**src/rtl/wtime_pkg.sv**
```systemverilog
// Shared widths and FSM state encoding for the waiting-time table writer.
// Widths here are for the default N; the top recomputes them from its own parameters.
package wtime_pkg;
   localparam int N_DEF    = 3;
   localparam int MULT_DEF = 3;
   localparam int AW       = N_DEF + 2;
   localparam int DW       = N_DEF + 2;
   localparam int NUMW     = N_DEF + 3;
   localparam int DEPTH    = 2 ** (N_DEF + 2);

   typedef enum logic [2:0] {IDLE, LOAD, DIV, WRITE, DONE} state_t;
endpackage

```
**src/rtl/wtime_divider.sv**
```systemverilog
// Sequential restoring divider: NUM_W-bit numerator by 2-bit divisor, one quotient bit per cycle.
// quot carries the final quotient during the cycle rdy is high.
module wtime_divider
   import wtime_pkg::*;
#(
   parameter int NUM_W = NUMW
)
(
   input  logic             clk,
   input  logic             rst,
   input  logic             go,
   input  logic [NUM_W-1:0] num,
   input  logic [1:0]       den,
   output logic [NUM_W-1:0] quot,
   output logic             rdy
);
   localparam int CW = $clog2(NUM_W + 1);

   logic [NUM_W-1:0] r_q;
   logic [1:0]       r_rem;
   logic [1:0]       r_den;
   logic [CW-1:0]    r_cnt;
   logic [2:0]       w_shift;
   logic             w_ge;
   logic [1:0]       w_rem_next;

   // The remainder is always below the divisor (at most 2), so 2 bits suffice.
   assign w_shift    = {r_rem, r_q[NUM_W-1]};
   assign w_ge       = (w_shift >= {1'b0, r_den});
   assign w_rem_next = w_ge ? (w_shift[1:0] - r_den) : w_shift[1:0];
   assign quot       = {r_q[NUM_W-2:0], w_ge};
   assign rdy        = (r_cnt == CW'(1));

   always_ff @(posedge clk) begin
      if (rst) begin
         r_q   <= '0;
         r_rem <= '0;
         r_den <= '0;
         r_cnt <= '0;
      end else if (go) begin
         r_q   <= num;
         r_rem <= '0;
         r_den <= den;
         r_cnt <= CW'(NUM_W);
      end else if (r_cnt != '0) begin
         r_q   <= quot;
         r_rem <= w_rem_next;
         r_cnt <= r_cnt - CW'(1);
      end
   end
endmodule

```
**src/rtl/wtime_table_writer.sv**
```systemverilog
// Walks every {t, p} address once per start and writes floor(MULT*(p+t-1)/t)
// into the waiting-time memory; t==0 entries are written as 0 without dividing.
module wtime_table_writer
   import wtime_pkg::*;
#(
   parameter int N    = N_DEF,
   parameter int MULT = MULT_DEF
)
(
   input  logic         clk,
   input  logic         rst,
   input  logic         start,
   output logic         busy,
   output logic         done,
   output logic         we,
   output logic [N+1:0] waddr,
   output logic [N+1:0] wdata
);
   localparam int A_W   = N + 2;
   localparam int NUM_W = N + 3;

   state_t           r_state;
   logic [A_W-1:0]   r_addr;
   logic [A_W-1:0]   r_waddr;
   logic [A_W-1:0]   r_wdata;
   logic             r_busy;
   logic             r_done;
   logic             r_we;

   logic [1:0]       w_t;
   logic [N-1:0]     w_p;
   logic [NUM_W-1:0] w_num;
   logic [NUM_W-1:0] w_quot;
   logic             w_go;
   logic             w_rdy;
   logic             w_quot_msb_unused;

   assign w_t   = r_addr[A_W-1:N];
   assign w_p   = r_addr[N-1:0];
   assign w_num = NUM_W'(MULT * (int'(w_p) + int'(w_t) - 1));
   assign w_go  = (r_state == LOAD) && (w_t != 2'd0);
   // Quotient never exceeds MULT*(2**N-1), so its top bit is always zero.
   assign w_quot_msb_unused = w_quot[NUM_W-1];

   wtime_divider #(.NUM_W(NUM_W)) u_div (
      .clk  (clk),
      .rst  (rst),
      .go   (w_go),
      .num  (w_num),
      .den  (w_t),
      .quot (w_quot),
      .rdy  (w_rdy)
   );

   always_ff @(posedge clk) begin
      if (rst) begin
         r_state <= IDLE;
         r_addr  <= '0;
         r_waddr <= '0;
         r_wdata <= '0;
         r_busy  <= 1'b0;
         r_done  <= 1'b0;
         r_we    <= 1'b0;
      end else begin
         case (r_state)
            IDLE, DONE: begin
               if (start) begin
                  r_state <= LOAD;
                  r_addr  <= '0;
                  r_busy  <= 1'b1;
                  r_done  <= 1'b0;
               end
            end
            LOAD: begin
               if (w_t == 2'd0) begin
                  r_we    <= 1'b1;
                  r_waddr <= r_addr;
                  r_wdata <= '0;
                  r_state <= WRITE;
               end else begin
                  r_state <= DIV;
               end
            end
            DIV: begin
               if (w_rdy) begin
                  r_we    <= 1'b1;
                  r_waddr <= r_addr;
                  r_wdata <= w_quot[A_W-1:0];
                  r_state <= WRITE;
               end
            end
            WRITE: begin
               r_we <= 1'b0;
               if (r_addr == {A_W{1'b1}}) begin
                  r_state <= DONE;
                  r_busy  <= 1'b0;
                  r_done  <= 1'b1;
               end else begin
                  r_addr  <= r_addr + A_W'(1);
                  r_state <= LOAD;
               end
            end
            default: r_state <= IDLE;
         endcase
      end
   end

   assign busy  = r_busy;
   assign done  = r_done;
   assign we    = r_we;
   assign waddr = r_waddr;
   assign wdata = r_wdata;
endmodule

```
**config.mk**
```make
export PLATFORM = ihp-sg13g2
export DESIGN_NAME = wtime_table_writer
export DESIGN_NICKNAME = d
export VERILOG_FILES = /design/src/rtl/wtime_pkg.sv /design/src/rtl/wtime_divider.sv /design/src/rtl/wtime_table_writer.sv
export SDC_FILE = /design/constraint.sdc
export NUM_CORES = 1
export LEC_CHECK = 0
export BUFFER_PORTS_ARGS = -buffer_cell sg13g2_buf_2
export CORE_ASPECT_RATIO = 1.1
export CORE_MARGIN = 25
export CORE_UTILIZATION = 59
export DETAILED_ROUTE_END_ITERATION = 16
export GPL_TIMING_DRIVEN = 0
export PLACE_DENSITY_LB_ADDON = 0.25
export SYNTH_ARGS = -nofsm -noshare
export SYNTH_HDL_FRONTEND = slang
export SYNTH_SLANG_ARGS = --single-unit
```
**constraint.sdc**
```tcl
create_clock -name clk -period 1.4 [get_ports clk]
set_clock_uncertainty 0.1 [all_clocks]
set_input_delay 0 -clock clk [delete_from_list [all_inputs] [get_ports clk]]
set_output_delay 0 -clock clk [all_outputs]
set_load 0.005 [all_outputs]
```
==> reports/results.txt, run 1 <==
Fmax = 745 MHz
I/O pins = 16
Clock Sink Count = 34
Worst Reg2Reg Path Length in Cells = 10
Port Buffers = 15
Via density per instance = 5.91
Fillers = 258
Max VDD drop = 2910 uV
Cell Rows = 20
Reg power frac = 63.6%
Clk root buf = buf_4
Total global routing overflow = 0
Crit path DAT = 1.34 ns
Int Pwr = 1.74 mW
# setup viols final = 0
Vias = 1766
Worst endpoint required time = 1.39 ns
Cell Area, Placed = 3860 um^2
Die width = 122 um
Netlist cell types = 32
Net Sw Power = 401 uW
Critical path type = reg2reg
Combinational share of power = 13.5%
Final Cell Area = 4130 um^2
Power per Cell Area = 518 nW/um^2
Share of cells above drive strength 1 = 13.7%
CP cell instances = buf_8, xor2_1, nand2_2, a221oi_1, buf_4, buf_8, buf_8, buf_4, nand3_1, o21ai_1
Metal2 Wirelength = 3.62 mm
Register area = 1670 um^2
Max_slew headroom = 86.8%
Slowest-stage cell, CP = dfrbpq_1
TritonRoute pass-1 iters = 4
Max-cap viol count = 0
Synthesized area per cell = 15.5 um^2
Hold WC Path Type = reg2reg
Pwr Total = 2.14 mW
Syn. warnings = 1
DR WL Metal3 = 2.51 mm
Register bit total from synthesis = 34
DRC Markers = 0
CP Max Fanout = 8
DRT iter0 DRCs = 161
Sequential element share of the synthesized area = 48.9%
Clock buffer depth = 2
WHS Path Cells = 2
Clock Latency Late Sink = 0.22 ns
# diodes = 0
Num CTS Buffers = 9
Cell area after synthesis = 3410 um^2
DR WL Metal4 = 435 um
Die ar. = 15900 um^2
Placed Cells = 278
Worst-margin pin slew = 0.331 ns
Max stage delay on crit path = 0.19 ns
Detailed Route WL = 6.59 mm
Setup crit end kind = flip-flop
H-tree Lvls = 3
CTS tree = built
CP Launch Type = flip-flop
GPL Wtd Cong = 0.444
Cells after Synth = 220
First-pass GRT wire length = 10.4 mm
Vias in the first global route = 1701
# Taps = 0
P&R area growth vs syn = 21.1%
Post-synth top flop = dfrbpq_1
Final Slew Violations = 0
Die height = 130 um
Most numerous cell on the critical path = buf_8
Fin. Hold Viols = 0
Clock power frac = 22.9%
Routed WL per cell = 22.0 um
Core Region = 5440 um^2
Initial antenna violation count = 0
Final #Nets = 298
P_leak = 102 nW
Status = finished, final reports clean
Post-DP HPWL = 4.79 mm
Initial core utilization = 62.6%
Final min period = 1.34 ns
GRT Total Usage = 5.77%
Footprint of the multi-input gates = 1550 um^2
Reg clk slew, reported paths = 0.04 ns
Worst hold slack = 0.192 ns
Largest net degree at the start of global routing = 9
Sw frac = 18.7%
Max-fanout violation count = 0
Final critical-path share of the clock period = 95.9%
Detail Route Antenna Nets = 0
Layout Cells excl Fill = 299
-- flip-flops by register name (all words and copies together) (netlist names), 2 cells and up --
signal       count
r_addr           5
r_state          3
u_div.r_cnt      3
u_div.r_den      2
u_div.r_q        6
u_div.r_rem      2
waddr            5
wdata            5
-- worst paths after layout --
path                           end                      start  slack (ns)
max reg2reg  wdata[3]$_SDFFE_PP0P_    r_state[1]$_SDFFE_PP0P_        0.06
min          wdata[1]$_SDFFE_PP0P_  u_div.r_q[0]$_SDFFE_PP0P_        0.19
max          wdata[3]$_SDFFE_PP0P_    r_state[1]$_SDFFE_PP0P_        0.06
min reg2reg  wdata[1]$_SDFFE_PP0P_  u_div.r_q[0]$_SDFFE_PP0P_        0.19
-- cell families (layout without fill, tap and decap cells) --
group / after synthesis / in the layout / synth area share (%)
AO/OA/AOI/OAI: 59 / 59 / 17.6
XOR/XNOR: 5 / 5 / 2.13
buffers and inverters: 22 / 68 / 5.69
flip-flops: 34 / 34 / 48.9
multiplexers: 3 / 3 / 1.65
other: 1 / 34 / 0.213
AND/OR/NAND/NOR: 96 / 96 / 23.9
-- stage by stage --
step	setup TNS [ns]	worst slack, ns	util (%)
2_1_floorplan	0	0.309	-
3_3_place_gp	0	0.181	69.5
3_5_place_dp	-0.614	-0.170	70.9
4_1_cts	0	0.00545	75.2
5_1_grt	-0.0250	-0.0239	75.8
6_report	0	0.0575	75.8
-- layout make-up --
cell class | instances | share of cell area (%)
clock inverter | 6 | 0.791
buffer | 12 | 3.34
clock buffer | 9 | 3.16
inverter | 10 | 1.36
tie | 34 | 5.98
sequential | 34 | 40.5
timing repair buffer | 31 | 7.34
multi-input combinational | 163 | 37.5
-- critical path, delay by kind of cell, from the launching register on --
family,cells,cell delay (ns)
buffers and inverters,5,0.48
DFF,1,0.19
AOI/OAI and AO/OA,2,0.16
and+or+nand+nor,2,0.15
xor gates and xnor gates,1,0.14
-- timing repair --
| action | CTS | global route |
|---|---|---|
| hold buffers | 3 | 0 |
| pin swaps | 1 | 3 |
| hold endpoints to repair | 15 | 0 |
| setup endpoints to repair | 6 | 4 |
| resized for setup | 4 | 6 |
| setup buffers | 2 | 1 |
-- cell usage after synthesis (all sizes together) (2+ instances only) --
cell type  instances  area, um^2
or2                4        36.3
a21o               3        38.1
xor2               2        29.0
a22oi              5        54.2
nand2             27         196
nor2              17         123
nor3               8        72.6
a21oi             29         269
nand3              9        81.6
nor2b              8        72.6
dfrbpq            34        1670
buf               12         138
inv               10        56.2
nand2b            16         151
mux2               3        56.2
o21ai             15         136
a221oi             7         102
xnor2              3        43.5
and2               2        18.1
-- per-layer routing --
metal | global-route usage (%) | vias up | share of wire [%]
Metal1 | - | 904 | -
Metal2 | 16.4 | 780 | 55
Metal3 | 7.56 | 80 | 38
Metal4 | 0.199 | 2 | 6.6
Metal5 | 0 | - | 0.27
-- placed cells by master, fill, tap and decap left out, drive strengths merged --
cell type	n
nand4	1
nand3b	1
a21o	3
nand2b	16
nor3	8
a21oi	29
nand2	27
a221oi	7
or3	1
xnor2	3
and2	2
dlygate4sd3	3
a22oi	5
mux2	3
nor2b	8
buf	49
dfrbpq	34
or2	4
and3	1
inv	16
and4	1
o21ai	15
nand3	9
nor2	17
tiehi	34
xor2	2
-- power by group through the flow --
stage,Sequential [mW],Clock [mW],Combinational [mW]
global route,1.36,0.546,0.314
CTS,1.36,0.501,0.261
floorplan,1.37,0,0.178
finish,1.36,0.491,0.289
detailed placement,1.37,0,0.237
global placement,1.37,0,0.223
No activity file was read; power rests on OpenSTA's default activity.
==> run 2, diff against run 1 <==
==> constraint.sdc (replaced) <==
create_clock -name clk -period 1.35 [get_ports clk]
set_clock_uncertainty 0.1 [all_clocks]
set_input_delay 0 -clock clk [delete_from_list [all_inputs] [get_ports clk]]
set_output_delay 0 -clock clk [all_outputs]
set_load 0.005 [all_outputs]
==> run 2 against run 1 <==
Net effect:
- die area is the same
- clock power grew 4.5%
- fmax grew 4.0%
- highest routed layer is now Metal4
- largest cell class unchanged
==> reports/results.txt, run 2 (synthesis gave the netlist of run 1 again) <==
Status = finished, final reports clean (unchanged)
CP Launch Type = flip-flop (unchanged)
Dpl ws = -0.220 ns (was -0.170 ns)
Biggest register = u_div.r_q (unchanged)
Hold WC Path Type = reg2reg (unchanged)
Final min period = 1.29 ns (was 1.34 ns)
Max reg flops = 6 (unchanged)
Detailed Route WL = 6.71 mm (was 6.59 mm)
Final critical-path share of the clock period = 95.6% (was 95.9%)
Worst setup path startpoint = r_state[1]$_SDFFE_PP0P_ (unchanged)
Hold path start = u_div.r_q[0]$_SDFFE_PP0P_ (unchanged)
Power per Cell Area = 540 nW/um^2 (was 518 nW/um^2)
Final Slew Violations = 0 (unchanged)
Worst R2R Start = r_state[1]$_SDFFE_PP0P_ (unchanged)
Detail Route Antenna Nets = 0 (unchanged)
Critical path type = reg2reg (unchanged)
Total global routing overflow = 0 (unchanged)
Max_slew headroom = 87.1% (was 86.8%)
Clk root buf = buf_4 (unchanged)
Max-fanout violation count = 0 (unchanged)
Initial core utilization = 62.6% (unchanged)
Vias = 1796 (was 1766)
# Taps = 0 (unchanged)
Die ar. = 15900 um^2 (unchanged)
CP Max Fanout = 7 (was 8)
Largest net degree at the start of global routing = 9 (unchanged)
Reg clk slew, reported paths = 0.05 ns (was 0.04 ns)
Slowest-stage cell, CP = dlygate4sd3_1 (was dfrbpq_1)
Most common cell after layout, fill and taps aside = tiehi (unchanged)
Num CTS Buffers = 9 (unchanged)
Sw frac = 19.0% (was 18.7%)
Fmax = 775 MHz (was 745 MHz)
Max stage delay on crit path = 0.41 ns (was 0.19 ns)
Fin. Hold Viols = 0 (unchanged)
GPL Wtd Cong = 0.444 (unchanged)
Combinational share of power = 14.4% (was 13.5%)
# diodes = 0 (unchanged)
Share of cells above drive strength 1 = 13.9% (was 13.7%)
Port Buffers = 15 (unchanged)
Worst-margin pin slew = 0.324 ns (was 0.331 ns)
Final #Nets = 301 (was 298)
Die height = 130 um (unchanged)
DRT iter0 DRCs = 184 (was 161)
Crit path DAT = 1.29 ns (was 1.34 ns)
Clock Latency Late Sink = 0.23 ns (was 0.22 ns)
Net Sw Power = 426 uW (was 401 uW)
Die width = 122 um (unchanged)
I/O pins = 16 (unchanged)
# setup viols final = 0 (unchanged)
Routed WL per cell = 22.2 um (was 22.0 um)
Int Pwr = 1.82 mW (was 1.74 mW)
CTS tree = built (unchanged)
Max-cap viol count = 0 (unchanged)
P_leak = 100 nW (was 102 nW)
First-pass GRT wire length = 10.4 mm (about the same)
Clock power frac = 22.8% (was 22.9%)
TritonRoute pass-1 iters = 4 (unchanged)
Metal2 Wirelength = 3.64 mm (was 3.62 mm)
Clock Sink Count = 34 (unchanged)
Initial antenna violation count = 0 (unchanged)
CP cell instances = buf_8, nor2_1, a221oi_1, dlygate4sd3_1, nand2_1, a21oi_1 (was buf_8, xor2_1, nand2_2, a221oi_1, buf_4, buf_8, buf_8, buf_4, nand3_1, o21ai_1)
Clock buffer depth = 2 (unchanged)
Worst endpoint required time = 1.35 ns (was 1.39 ns)
DRC Markers = 0 (unchanged)
P&R area growth vs syn = 22.1% (was 21.1%)
Setup crit end kind = flip-flop (unchanged)
FF-to-FF setup slack = 0.06 ns (about the same)
DR WL Metal4 = 488 um (was 435 um)
DR WL Metal3 = 2.58 mm (was 2.51 mm)
Setup TNS = 0 ns (unchanged)
Max VDD drop = 3020 uV (was 2910 uV)
Core Region = 5440 um^2 (unchanged)
Cell Rows = 20 (unchanged)
Reg power frac = 62.8% (was 63.6%)
GRT Total Usage = 5.78% (was 5.77%)
Post-DP HPWL = 4.79 mm (unchanged)
Via density per instance = 5.95 (was 5.91)
H-tree Lvls = 3 (unchanged)
Worst setup margin = 0.0592 ns (was 0.0575 ns)
Vias in the first global route = 1711 (was 1701)
Util after Layout = 76.5% (was 75.8%)
Most frequent cells in the layout = tiehi, dfrbpq_1, a21oi_1 (unchanged)
## run 2: cell types whose count changed in the layout (fill, tap and decap cells not counted)
cell    previous run  this run
nor2_1            16        15
nor2_2             1         2
buf_8              3         4
buf_4             12        11
buf_1             17        20
## run 2: area by class of cell
cell class	instances	area, um^2
buffer	12	138
fill	256	1280
inverter	10	56.2
clock buffer	9	131
timing repair buffer	34	334
tie	34	247
sequential	34	1670
multi-input combinational	163	1550
clock inverter	6	32.7
## run 2: layer usage
metal	GRT usage [%]	vias to the layer above	part of all wire, %
Metal4	0.199	0	7.3
Metal1	-	909	-
Metal3	7.60	92	38
Metal5	0	-	0
Metal2	16.4	795	54
## run 2: worst paths after layout
kind | depth (start not counted) | to
setup / recovery | 6 | r_state[0]$_SDFFE_PP0P_
hold / removal | 2 | wdata[1]$_SDFFE_PP0P_
setup reg to reg | 6 | r_state[0]$_SDFFE_PP0P_
hold reg to reg | 2 | wdata[1]$_SDFFE_PP0P_
## run 2: power by group through the flow
stage / Combinational, mW / Clock (mW) / Sequential [mW]
finish: 0.322 / 0.513 / 1.41
global route: 0.349 / 0.566 / 1.41
CTS: 0.280 / 0.519 / 1.41
detailed placement: 0.246 / 0 / 1.43
global placement: 0.231 / 0 / 1.42
floorplan: 0.185 / 0 / 1.42
## run 2: metrics by stage
step	cells	power, mW	instance area, um^2	hold slack, ns
finish	302	2.25	4160	0.197
global route	302	2.33	4160	0.200
CTS	299	2.21	4110	0.194
detailed placement	278	1.67	3860	0.137
global placement	268	1.66	3780	0.123
floorplan	253	1.61	3650	0.0150
## run 2: timing repair
item / 4_1_cts / 5_1_grt
setup buffers: 3 / 3
hold buffers: 3 / 0
pin swaps: 3 / 1
gates resized for setup: 7 / 5
hold endpoints to repair: 15 / 0
setup endpoints to repair: 6 / 5
## run 2: worst max-delay path: cells and delay by family (launching register included)
| family | cells | cell delay, ns |
|---|---|---|
| AOI/OAI and AO/OA | 2 | 0.15 |
| buffers and inverters | 2 | 0.49 |
| DFF | 1 | 0.18 |
| and+or+nand+nor | 2 | 0.25 |
